<file path="src/rtl/phase_sequencer.sv">
// Phase sequencer: replaces derived instruction/memory clocks with one-cycle
// enable strobes on the system clock, with hold, wait-timeout and halt control.
module phase_sequencer #(
   parameter int unsigned HOLD_CYCLES = 4,
   parameter int unsigned WAIT_LIMIT  = 15,
   parameter int unsigned CNT_WIDTH   = 16
) (
   input  logic                 clock,
   input  logic                 reset,
   input  logic                 mem_req,
   input  logic                 mem_ready,
   input  logic                 halt_req,
   input  logic                 resume,
   output logic                 instr_en,
   output logic                 mem_en,
   output logic                 mem_wait,
   output logic                 halted,
   output logic                 timeout,
   output logic [CNT_WIDTH-1:0] instr_count
);

   localparam int unsigned HOLD_W = (HOLD_CYCLES > 1) ? $clog2(HOLD_CYCLES) : 1;
   localparam int unsigned WAIT_W = (WAIT_LIMIT > 0) ? $clog2(WAIT_LIMIT + 1) : 1;
   localparam logic [HOLD_W-1:0] HOLD_LAST = HOLD_W'(HOLD_CYCLES - 1);
   localparam logic [WAIT_W-1:0] WAIT_MAX  = WAIT_W'(WAIT_LIMIT);

   typedef enum logic [2:0] {
      S_HOLD,
      S_FETCH,
      S_EXEC,
      S_MEM,
      S_WAIT,
      S_HALT
   } state_t;

   state_t              state, state_nxt;
   logic [HOLD_W-1:0]   hold_cnt, hold_cnt_nxt;
   logic [WAIT_W-1:0]   wait_cnt, wait_cnt_nxt;
   logic                halt_pending, halt_pending_nxt;
   logic                timeout_nxt;
   logic                retire;
   logic                halt_now;

   // A halt request on the leaving edge counts as already pending.
   assign halt_now = halt_pending | halt_req;

   always_comb begin
      state_nxt        = state;
      hold_cnt_nxt     = hold_cnt;
      wait_cnt_nxt     = wait_cnt;
      halt_pending_nxt = halt_pending;
      timeout_nxt      = timeout;
      retire           = 1'b0;
      case (state)
         S_HOLD: begin
            if (hold_cnt == HOLD_LAST) begin
               state_nxt    = S_FETCH;
               hold_cnt_nxt = '0;
            end else begin
               hold_cnt_nxt = hold_cnt + 1'b1;
            end
         end
         S_FETCH: begin
            halt_pending_nxt = halt_now;
            state_nxt        = S_EXEC;
         end
         S_EXEC: begin
            halt_pending_nxt = halt_now;
            if (mem_req) begin
               state_nxt = S_MEM;
            end else begin
               retire    = 1'b1;
               state_nxt = halt_now ? S_HALT : S_FETCH;
            end
         end
         S_MEM: begin
            halt_pending_nxt = halt_now;
            if (mem_ready) begin
               retire    = 1'b1;
               state_nxt = halt_now ? S_HALT : S_FETCH;
            end else begin
               state_nxt    = S_WAIT;
               wait_cnt_nxt = WAIT_W'(1);
            end
         end
         S_WAIT: begin
            halt_pending_nxt = halt_now;
            if (mem_ready) begin
               retire    = 1'b1;
               state_nxt = halt_now ? S_HALT : S_FETCH;
            end else if ((WAIT_LIMIT != 0) && (wait_cnt == WAIT_MAX)) begin
               timeout_nxt = 1'b1;
               state_nxt   = S_HALT;
            end else begin
               wait_cnt_nxt = wait_cnt + 1'b1;
            end
         end
         S_HALT: begin
            if (resume) begin
               state_nxt   = S_FETCH;
               timeout_nxt = 1'b0;
            end
         end
         default: state_nxt = S_HOLD;
      endcase
      // Entering HALT consumes the pending request.
      if ((state_nxt == S_HALT) && (state != S_HALT)) begin
         halt_pending_nxt = 1'b0;
      end
   end

   always_ff @(posedge clock or posedge reset) begin
      if (reset) begin
         state        <= S_HOLD;
         hold_cnt     <= '0;
         wait_cnt     <= '0;
         halt_pending <= 1'b0;
         timeout      <= 1'b0;
         instr_count  <= '0;
      end else begin
         state        <= state_nxt;
         hold_cnt     <= hold_cnt_nxt;
         wait_cnt     <= wait_cnt_nxt;
         halt_pending <= halt_pending_nxt;
         timeout      <= timeout_nxt;
         if (retire) begin
            instr_count <= instr_count + 1'b1;
         end
      end
   end

   // Strobes are registered copies of the next-state decode.
   always_ff @(posedge clock or posedge reset) begin
      if (reset) begin
         instr_en <= 1'b0;
         mem_en   <= 1'b0;
         mem_wait <= 1'b0;
         halted   <= 1'b0;
      end else begin
         instr_en <= (state_nxt == S_FETCH);
         mem_en   <= (state_nxt == S_MEM);
         mem_wait <= (state_nxt == S_WAIT);
         halted   <= (state_nxt == S_HALT);
      end
   end

endmodule

</file>
<file path="config.mk">
export PLATFORM = asap7
export DESIGN_NAME = phase_sequencer
export DESIGN_NICKNAME = d
export VERILOG_FILES = /design/src/rtl/phase_sequencer.sv
export SDC_FILE = /design/constraint.sdc
export NUM_CORES = 1
export LEC_CHECK = 0
export BUFFER_PORTS_ARGS = -buffer_cell BUFx2_ASAP7_75t_R
export CAP_MARGIN = 10
export CORE_ASPECT_RATIO = 1.25
export CORE_UTILIZATION = 51
export CORNER = BC
export DETAILED_ROUTE_END_ITERATION = 6
export PLACE_DENSITY = 0.82
export SLEW_MARGIN = 20
export SYNTH_ARGS = -nofsm -noshare
export SYNTH_HDL_FRONTEND = slang
export SYNTH_SLANG_ARGS = --single-unit
</file>
<file path="constraint.sdc">
# times in ps, capacitances in fF
create_clock -name clock -period 240 [get_ports clock]
set_clock_uncertainty 5 [all_clocks]
set_input_delay 72 -clock clock [delete_from_list [all_inputs] [get_ports clock]]
set_output_delay 72 -clock clock [all_outputs]
set_load 1 [all_outputs]
</file>
After elaboration in Yosys (flattened, before gate mapping) --
Cells that the tools add are included.
Storage, ports and cells: register bits 31, output and inout port bits 21, word-level logic and storage cells 62
Operators by class: $add $sub $neg 3, equal/unequal tests 17, multiplexer cells 22, bitwise logic cells 1, reductions and logical operators 9
Operators with widths (number):
- $mux W3 | 7
- $pmux W3 S6 | 1
- $add A16 B1 Y16 const B | 1
- $eq A3 B3 Y1 const B | 4
- $mux W4 | 3
- $ne A2 B2 Y1 const B | 5
- $eq A3 B2 Y1 const B | 3
- $pmux W4 S2 | 1
- $reduce_and A4 Y1 | 2
- $mux W1 | 7
- $eq A3 B1 Y1 const B | 2
- $reduce_bool A2 Y1 | 3
- $add A4 B1 Y4 const B | 1
- $eq A4 B4 Y1 const B | 1
- $pmux W1 S2 | 2
- $reduce_or A4 Y1 | 1
- $logic_not A3 Y1 | 1
- $ne A3 B3 Y1 const B | 1
- $add A2 B1 Y2 const B | 1
- $eq A2 B2 Y1 const B | 1
- $mux W2 | 1
- $reduce_or A2 Y1 | 1
- $logic_and A1 B1 Y1 | 1
- $or A1 B1 Y1 | 1

Depth between registers and ports, before layout --
Gate-level depths: netlist of the first run.
depth after elaboration 7, gate-level depth with buffers 8

Worst setup path before layout of the first run --
Ideal clock, no wire load.
kind register to register, start register state[2], end register instr_count[8], data arrival time 198.8 ps, data required time 220.3 ps, setup slack 21.5 ps, stages on the path, launching flop included 9, path buffers 2, clock period less this slack 218.5 ps, cells stage by stage DFFASRHQNx1 INVx2 BUFx3 NAND2x1 AO21x1 AO21x1 BUFx6f OR4x1 XNOR2x2
On the way: word-level cells in the longest chain between the ends 3
RTL lines:
- start, declared | line 36 | state_t state, state_nxt;
- start signal, assigned | line 121 | state <= state_nxt;
- $eq A3 B3 Y1 / $eq A3 B2 Y1 (equally long branches) | line 54 | case (state)
- $reduce_or A2 Y1 (no source line)
- $pmux W1 S2 (*) | line 54
- end signal, assigned | line 127 | instr_count <= instr_count + 1'b1;
- end, declared | line 19 | output logic [CNT_WIDTH-1:0] instr_count
Mark *: on every way between the ends. The rest lies on a longest branch, timed or not. A chain may end at the register's enable or synchronous reset.

Final worst setup path of the first run --
start register state[0], end register instr_count[8]
The elaborated chain is that of the path after synthesis.

==> results of run 1 <==
placed cells by master, fill, tap and decap left out:
master        n
OR3x1        10
AND4x1        2
BUFx2        32
OA21x2        3
XNOR2x2      12
INVx1        35
INVx2         1
AND2x4        1
OR4x2         1
AO21x1        9
INVx3         1
AOI211x1      1
AOI21x1       1
BUFx3         4
NAND2x1       7
BUFx6f        1
BUFx8         2
OR4x1         8
OAI21x1       3
AO32x1        1
AOI22x1       2
NOR3x1        1
TIEHIx1      31
OR2x2         1
XNOR2x1       1
DFFASRHQNx1  31
AND3x1        5
AND2x2        9
AO22x1        1
NOR2x1        3
OA22x2        1
XOR2x2        1
AO21x2        3
OR5x1         3
sequential cells by signal, indices dropped and copies added (netlist names), 2 cells and up:
register / count
state: 3
instr_count: 16
wait_cnt: 4
hold_cnt: 2
worst max-delay path by stage:
stage                             startpoint                           to  slack (ps)  cells past startpoint
after global routing      state[0]$_DFF_PP0_   instr_count[8]$_DFFE_PP0P_           7                      6
final                     state[0]$_DFF_PP0_   instr_count[8]$_DFFE_PP0P_          10                      6
after floorplan           state[2]$_DFF_PP0_   instr_count[8]$_DFFE_PP0P_          21                      8
after CTS                 state[0]$_DFF_PP0_  instr_count[11]$_DFFE_PP0P_          13                      6
after global placement               mem_req      wait_cnt[2]$_DFFE_PP0P_           5                      7
after detailed placement             mem_req      wait_cnt[2]$_DFFE_PP0P_           3                      7
critical path, stage by stage, from the launching register on:
cell and delay (ps):
DFFASRHQNx1 62, INVx1 26, OR4x1 33, AO21x1 21, BUFx6f 17, OR4x1 28
XNOR2x2 21
power breakdown:
part           internal, W  switching, W
sequential        0.000269     0.0000681
combinational     0.000228      0.000207
clock            0.0000705     0.0000632
total             0.000567      0.000338
metal layers:
layer / vias to the layer above / share of wire / routed length [um]
M2: 843 / 0.37 / 138
M6: 0 / 0 / 0
M5: 0 / 0.021 / 8
M3: 71 / 0.53 / 199
M7: - / 0 / 0
M1: 620 / - / -
M4: 13 / 0.072 / 27
metrics by stage:
step	worst slack, ps	std cells	area, sq um	hold WS, ps	total power [W]
6_report	9.55	282	29.4	36.8	0.000906
2_1_floorplan	21.5	193	25.1	34.4	0.000699
4_1_cts	12.8	282	29.4	36.7	0.000909
3_3_place_gp	4.92	274	28.6	36.4	0.000771
3_5_place_dp	3.10	274	28.6	36.8	0.000777
5_1_grt	6.64	282	29.4	38.8	0.000938
kinds of logic after synthesis:
family                    after synthesis
and+or+nand+nor                        51
xor gates and xnor gates               14
buffers and inverters                  41
AOI/OAI and AO/OA                      25
other                                   1
DFF                                    31
final cells by class:
cell class | count | share of cell area
repair buffers | 31 | 0.0814
well taps | 54 | 0.0536
multi-input cells | 90 | 0.335
inverters | 37 | 0.0566
flip-flops and latches | 31 | 0.400
tie cells | 31 | 0.0462
clock buffers | 8 | 0.0268
==> flow_summary_export.csv, run 1 <==
group,metric,value,unit
routing,antenna_left,0,
logic_synthesis,yosys.area_share.simple,0.204,
placement,port_buffers,26,
critical_path,path_max_fanout,12,
min_path,min_to,"timeout$_DFFE_PP0P_",
floorplanning,dieArea,78.0,sq um
final_layout,final_nets,233,
run_status,status,"finished clean",
floorplanning,dieWidth,8.10,um
timing,fmax,4340,MHz
min_path,min_path_type,"reg -> reg",
critical_path,critical_path_required,258,ps
critical_path,reg2reg_slack,10,ps
critical_path,rr_startpoint,"state[0]$_DFF_PP0_",
clock_network,cts_hold_buf,0,
logic_synthesis,synth_flop_cell,"DFFASRHQNx1",
critical_path,cp-end-kind,"flip-flop",
final_layout,diodes,0,
final_layout,fillers,246,
logic_synthesis,synth_cells,163,
logic_synthesis,synth_comb_area_leader,"simple AND/OR/NAND/NOR gates",
clock_network,clk_latency,36,ps
timing,tightest_slew,78.6,ps
logic_synthesis,yosysSeqAreaShare,0.495,
critical_path,r2r-end,"instr_count[8]$_DFFE_PP0P_",
grt,grt_pass1_vias,1484,
logic_synthesis,async_flop_share,1.00,
timing,fin_setup_tns,0,ps
critical_path,worstRegToRegCells,6,
logic_synthesis,yosys_warnings,1,
logic_synthesis,avgSynthCellArea,0.146,sq um
grt,grt_first_pass_wirelength,638,um
logic_synthesis,synth_xor_area_frac,0.0952,
critical_path,path_class,"reg -> reg",
routing,dr.pass1.iters,3,
routing,first_iter_violations,21,
pwr,power_leakage,14.4,nW
timing,slew_violations,0,
logic_synthesis,synth_most_common_cell,"INVx1",
final_layout,multi_input_area,9.84,sq um
min_path,hold-path-cell-count,1,
clock_network,cts_resized,0,
grt,m3_usage,0.135,
clock_network,cts.sinks,31,
floorplanning,num_rows,27,
logic_synthesis,synth_area,23.8,sq um
grt,grt_use_m4,0.0236,
critical_path,worst_setup_path_start_kind,"flip-flop",
clock_network,cts-root-buf,"BUFx2",
logic_synthesis,yosys-top-cells-area,"DFFASRHQNx1, XNOR2x2, INVx1, OR3x1, OR4x1",
final_layout,drive_above_1_share,0.320,
grt,grt.overflow.total,0,
clock_network,clk_path_buf_depth,2,
routing,wl_per_cell,1.33,um
run,cap_viol_max_count,0,
clock_network,post-cts-setup-buffers,0,
logic_synthesis,synth_compound_area_frac,0.115,
logic_synthesis,ys_types,33,
grt,grt_max_degree,32,
floorplanning,core_area,44.1,sq um
timing,final_hold_viol_count,0,
grt,grt_util_all_layers,0.0641,
routing,viasPerCell,5.49,
logic_synthesis,synth_top_area_cell,"DFFASRHQNx1",
pwr,power_density,30800,mW/mm^2
timing,fin_crit,230,ps
timing,maxSlewHeadroom,0.755,
routing,totalWireLength,374,um
final_layout,fin_util,0.666,
floorplanning,die_y,9.63,um
routing,num_vias,1547,
floorplanning,pin_count,27,
min_path,hold_path_startpoint,"timeout$_DFFE_PP0P_",
clock_network,cts.reportedPaths.clkPinSlew,21,ps
logic_synthesis,ys_ff_latch,31,
final_layout,area_delta_synth_final,23.6,%
placement,dp_hpwl,285,um
pwr,ir_worst_vdd,4.78,mV
logic_synthesis,synth_fa_ha_area_frac,0,
routing,route.detailed.drc,0,
logic_synthesis,synth_top_area_share,0.495,
final_layout,regArea,11.8,sq um
clock_network,htreeDepth,2,
clock_network,numCtsBuffers,5,
timing,setup_viol,0,
timing,period_share,0.960,
timing,rsz0062_at_grt,"false",
grt,busiest_layer,"M3",
grt,grt.m2_usage,0.135,
logic_synthesis,netlist_top_cells_count,"INVx1, DFFASRHQNx1, XNOR2x2, OR3x1",
clock_network,cts_tree,"done",
floorplanning,initial_utilization,0.539,
placement,place.gp.congestion,0.498,
critical_path,cp.arrival,249,ps
No activity file was read; power rests on OpenSTA's default activity.
==> run 2, diff against run 1 <==
--- a/config.mk
+++ b/config.mk
@@ -8,10 +8,10 @@
 export BUFFER_PORTS_ARGS = -buffer_cell BUFx2_ASAP7_75t_R
 export CAP_MARGIN = 10
 export CORE_ASPECT_RATIO = 1.25
-export CORE_UTILIZATION = 51
+export CORE_UTILIZATION = 45
 export CORNER = BC
 export DETAILED_ROUTE_END_ITERATION = 6
-export PLACE_DENSITY = 0.82
+export PLACE_DENSITY = 0.75
 export SLEW_MARGIN = 20
 export SYNTH_ARGS = -nofsm -noshare
 export SYNTH_HDL_FRONTEND = slang
==> run 2 against run 1 <==
  * Via count up 3.2%
  * Non-clock buffer count up 1
  * Critical path depth up 1
==> flow_summary_export.csv, run 2 (synthesized netlist as in run 1, its figures left out) <==
group,metric,value,unit
run_status,status,"finished clean",
placement,dp_worst_setup_slack,3.04,ps
final_layout,final_nets,234,
timing,final_hold_viol_count,0,
critical_path,worst_setup_path_start_kind,"flip-flop",
routing,wl_per_cell,1.30,um
pwr,power_density,31100,mW/mm^2
critical_path,critical_path_required,260,ps
grt,grt_pass1_vias,1504,
critical_path,slowest_stage,"DFFASRHQNx1",
grt,grt.overflow.total,0,
routing,num_vias,1596,
grt,grt_first_pass_wirelength,637,um
min_path,min_path_type,"reg -> reg",
routing,dr.pass1.iters,2,
timing,setup_viol,0,
critical_path,cp_common_cell,"AO21x2",
floorplanning,die_y,10.1,um
critical_path,cp-end-kind,"flip-flop",
timing,maxSlewHeadroom,0.763,
placement,dp_hpwl,279,um
timing,rsz0062_at_grt,"false",
grt,grt_util_all_layers,0.0584,
routing,first_iter_violations,22,
clock_network,numCtsBuffers,5,
clock_network,cts-root-buf,"BUFx2",
clock_network,htreeDepth,2,
run,cap_viol_max_count,0,
pwr,ir_worst_vdd,5.88,mV
floorplanning,pin_count,27,
final_layout,diodes,0,
final_layout,drive_above_1_share,0.323,
placement,port_buffers,26,
critical_path,path_cells,"INVx1, AOI211x1, OR4x2, AO21x2, INVx3, AND4x1, AO21x2",
critical_path,path_class,"reg -> reg",
routing,viasPerCell,5.56,
floorplanning,dieWidth,8.50,um
critical_path,slowest_delay,61,ps
timing,fin_setup_tns,0,ps
clock_network,clk_path_buf_depth,2,
routing,totalWireLength,374,um
clock_network,cts.sinks,31,
clock_network,clk_latency,37,ps
timing,fmax,4440,MHz
grt,grt_max_degree,32,
critical_path,cp_num_buf_inv,2,
timing,setup_ws,15.0,ps
floorplanning,core_area,50.3,sq um
floorplanning,num_rows,29,
floorplanning,initial_utilization,0.472,
timing,slew_violations,0,
critical_path,path_delay_family,"flip-flops",
clock_network,post-cts-setup-buffers,0,
pwr,power_leakage,14.6,nW
timing,period_share,0.938,
critical_path,reg2reg_slack,15,ps
critical_path,cp.arrival,245,ps
final_layout,fillers,278,
final_layout,final_cell_mix,"INVx1, BUFx2, DFFASRHQNx1, TIEHIx1, XNOR2x2",
final_layout,largest_reg_flops,16,
routing,antenna_left,0,
final_layout,regMostFlops,"instr_count",
final_layout,final_common_cell,"INVx1",
placement,place.gp.congestion,0.517,
clock_network,cts.reportedPaths.clkPinSlew,24,ps
clock_network,cts_resized,0,
timing,tightest_slew,75.8,ps
clock_network,cts_hold_buf,0,
routing,route.detailed.drc,0,
final_layout,area_delta_synth_final,24.7,%
floorplanning,dieArea,86.0,sq um
timing,fin_crit,225,ps
critical_path,path_max_fanout,6,
final_layout,reg_top3,"instr_count: 16 flops, wait_cnt: 4 flops, state: 3 flops",
clock_network,cts_tree,"done",
## run 2: changes by cell type in the layout (fill, tap and decap cells not counted), sizes merged
cell,previous run,this run
INV,37,38
## run 2: through the flow
step / hold slack [ps] / cells / instance area (sq um) / power (W) / utilization
finish: 37.2 / 287 / 29.6 / 0.000921 / 0.589
global route: 38.6 / 287 / 29.6 / 0.000954 / 0.589
CTS: 37.3 / 287 / 29.6 / 0.000924 / 0.589
detailed placement: 36.9 / 279 / 28.8 / 0.000780 / 0.572
global placement: 36.8 / 279 / 28.8 / 0.000777 / 0.572
floorplan: 34.4 / 193 / 25.1 / 0.000699 / -
## run 2: power breakdown
part / internal (W) / leakage, nW / switching, W / total [W]
logic: 0.000232 / 10.3 / 0.000208 / 0.000439
registers: 0.000269 / 3.60 / 0.0000665 / 0.000335
clock network: 0.0000769 / 0.647 / 0.0000696 / 0.000146
total: 0.000577 / 14.6 / 0.000344 / 0.000921
## run 2: per-layer routing
layer,share of wire,wire [um],up-vias,track usage
M7,0,0,-,0
M6,0,0,0,0
M5,0.035,13,0,0.0229
M4,0.11,41,14,0.0236
M3,0.50,187,96,0.119
M2,0.35,131,864,0.120
M1,-,-,622,-
## run 2: worst min-delay path, stage by stage, from the launching register on
cell	delay [ps]
DFFASRHQNx1	40
INVx1	9
XNOR2x1	7
## run 2: cell type report
cell class	count	area, sq um	share of cell area
flip-flops and latches	31	11.8	0.397
multi-input cells	90	9.84	0.332
repair buffers	32	2.48	0.0837
well taps	58	1.69	0.0571
inverters	37	1.66	0.0561
tie cells	31	1.36	0.0458
clock buffers	7	0.773	0.0261
clock inverters	1	0.0729	0.00246
## run 2: final timing paths
path,cells past startpoint,start,end
min in group asynchronous,3,reset,instr_count[13]$_DFFE_PP0P_
max reg2reg,7,state[1]$_DFF_PP0_,wait_cnt[3]$_DFFE_PP0P_
max,7,state[1]$_DFF_PP0_,wait_cnt[3]$_DFFE_PP0P_
max in group asynchronous,3,reset,instr_count[10]$_DFFE_PP0P_
min,2,instr_count[15]$_DFFE_PP0P_,instr_count[15]$_DFFE_PP0P_
min reg2reg,2,instr_count[15]$_DFFE_PP0P_,instr_count[15]$_DFFE_PP0P_
==> run 3, diff against run 2 <==
--- a/config.mk
+++ b/config.mk
@@ -8,8 +8,10 @@
 export BUFFER_PORTS_ARGS = -buffer_cell BUFx2_ASAP7_75t_R
 export CAP_MARGIN = 10
 export CORE_ASPECT_RATIO = 1.25
+export CORE_MARGIN = 0.5
 export CORE_UTILIZATION = 45
 export CORNER = BC
+export CTS_CLUSTER_DIAMETER = 50
 export DETAILED_ROUTE_END_ITERATION = 6
 export PLACE_DENSITY = 0.75
 export SLEW_MARGIN = 20
==> run 3 against run 2 <==
  * Final cell count rose by 0.35%
  * Clock-buffer cell count stayed put
  * Combinational power up 0.9%
  * Global-route usage rose by 1.2 points
  * Sequential power about the same
  * Critical path type unchanged
  * Largest power group unchanged
==> flow_summary_export.csv, run 3 (synthesized netlist as in run 1, its figures left out) <==
group,metric,value,unit
clock_network,htreeDepth,2,
min_path,min_path_type,"reg -> reg",
grt,grt_first_pass_wirelength,628,um
grt,grt_max_degree,32,
clock_network,cts-root-buf,"BUFx2",
floorplanning,pin_count,27,
clock_network,numCtsBuffers,5,
run,cap_viol_max_count,0,
critical_path,slowest_delay,63,ps
critical_path,cp-end-kind,"flip-flop",
timing,maxSlewHeadroom,0.791,
pwr,ir_worst_vdd,5.46,mV
routing,antenna_left,0,
timing,fin_crit,228,ps
critical_path,cp_common_cell,"AO21x2",
floorplanning,core_area,50.3,sq um
final_layout,drive_above_1_share,0.326,
timing,fin_setup_tns,0,ps
routing,route.detailed.drc,0,
pwr,power_density,31100,mW/mm^2
critical_path,cp.arrival,247,ps
grt,grt_pass1_vias,1502,
routing,first_iter_violations,15,
final_layout,regArea,11.8,sq um
floorplanning,dieArea,68.4,sq um
final_layout,area_delta_synth_final,25.1,%
critical_path,worst_setup_path_start_kind,"flip-flop",
timing,slew_violations,0,
clock_network,cts.reportedPaths.clkPinSlew,23,ps
clock_network,clk_path_buf_depth,2,
routing,viasPerCell,5.55,
placement,dp.cells,280,
timing,rsz0062_at_grt,"false",
final_layout,final_common_cell,"INVx1",
final_layout,final_nets,235,
routing,totalWireLength,362,um
timing,tightest_slew,66.9,ps
clock_network,cts_tree,"done",
critical_path,path_max_fanout,7,
clock_network,cts_resized,0,
timing,setup_viol,0,
floorplanning,num_rows,29,
placement,place.gp.congestion,0.497,
grt,grt_util_all_layers,0.0707,
routing,num_vias,1598,
grt,grt.overflow.total,0,
final_layout,multi_input_area,9.84,sq um
clock_network,post-cts-setup-buffers,0,
clock_network,cts.sinks,31,
floorplanning,initial_utilization,0.472,
final_layout,fin_util,0.591,
clock_network,clk_latency,38,ps
critical_path,slowest_stage,"DFFASRHQNx1",
final_layout,reg_top3,"instr_count: 16 flops, wait_cnt: 4 flops, state: 3 flops",
clock_network,cts_hold_buf,0,
placement,dp_hpwl,276,um
critical_path,critical_path_required,259,ps
pwr,power_leakage,14.7,nW
critical_path,path_class,"reg -> reg",
timing,fmax,4390,MHz
final_layout,final_cell_mix,"INVx1, BUFx2, DFFASRHQNx1, TIEHIx1, XNOR2x2",
final_layout,largest_reg_flops,16,
placement,port_buffers,26,
final_layout,final_cells,288,
final_layout,regMostFlops,"instr_count",
routing,wl_per_cell,1.26,um
timing,period_share,0.949,
floorplanning,die_y,9.12,um
final_layout,diodes,0,
timing,final_hold_viol_count,0,
floorplanning,dieWidth,7.50,um
final_layout,fillers,299,
routing,dr.pass1.iters,2,
critical_path,path_cells,"INVx1, AOI211x1, OR4x2, AO21x2, INVx3, AND4x1, AO21x2",
run_status,status,"finished clean",
## run 3: cell types whose count changed in the layout (fill, tap and decap cells not counted), sizes merged
| cell | delta |
|---|---|
| BUF | +1 |
## run 3: worst paths after layout
kind	from	to	slack, ps	depth (start not counted)
setup / recovery	state[1]$_DFF_PP0_	wait_cnt[1]$_DFFE_PP0P_	12	7
hold / removal	instr_count[15]$_DFFE_PP0P_	instr_count[15]$_DFFE_PP0P_	37	2
setup reg to reg	state[1]$_DFF_PP0_	wait_cnt[1]$_DFFE_PP0P_	12	7
hold reg to reg	instr_count[15]$_DFFE_PP0P_	instr_count[15]$_DFFE_PP0P_	37	2
max in group asynchronous	reset	wait_cnt[1]$_DFFE_PP0P_	161	3
min in group asynchronous	reset	instr_count[13]$_DFFE_PP0P_	52	3
## run 3: metrics by stage
| stage | instance area, sq um | power, W | setup WS, ps | hold WS [ps] |
|---|---|---|---|---|
| floorplan | 25.1 | 0.000699 | 21.5 | 34.4 |
| global placement | 28.9 | 0.000783 | 9.06 | 36.7 |
| detailed placement | 28.9 | 0.000786 | 7.71 | 36.8 |
| CTS | 29.7 | 0.000930 | 13.5 | 37.2 |
| global route | 29.7 | 0.000958 | 6.55 | 38.9 |
| finish | 29.7 | 0.000925 | 12.3 | 36.9 |
## run 3: worst max-delay path: cells and delay by family (launching register included)
family	cells	cell delay [ps]
flip-flops	1	63
buffers and inverters	2	37
AO/OA/AOI/OAI	3	49
AND/OR/NAND/NOR	2	58
## run 3: cell type report
class,instances,share of cell area
sequential,31,0.395
multi-input combinational,90,0.331
timing repair buffer,33,0.0864
tap,58,0.0569
inverter,37,0.0559
tie,31,0.0456
clock buffer,7,0.0260
clock inverter,1,0.00245
## run 3: metal layers
metal	GRT usage	wire, um	vias up
M1	-	-	625
M2	0.151	128	864
M3	0.143	191	92
M4	0.0259	30	17
M5	0.0274	12	0
M6	0	0	0
M7	0	0	-
## run 3: power by group
part           leakage [nW]  internal, W  total (W)  switching [W]
clock network         0.647    0.0000768   0.000145      0.0000683
registers              3.60     0.000269   0.000337      0.0000681
logic                  10.4     0.000236   0.000443       0.000207
total                  14.7     0.000582   0.000925       0.000343
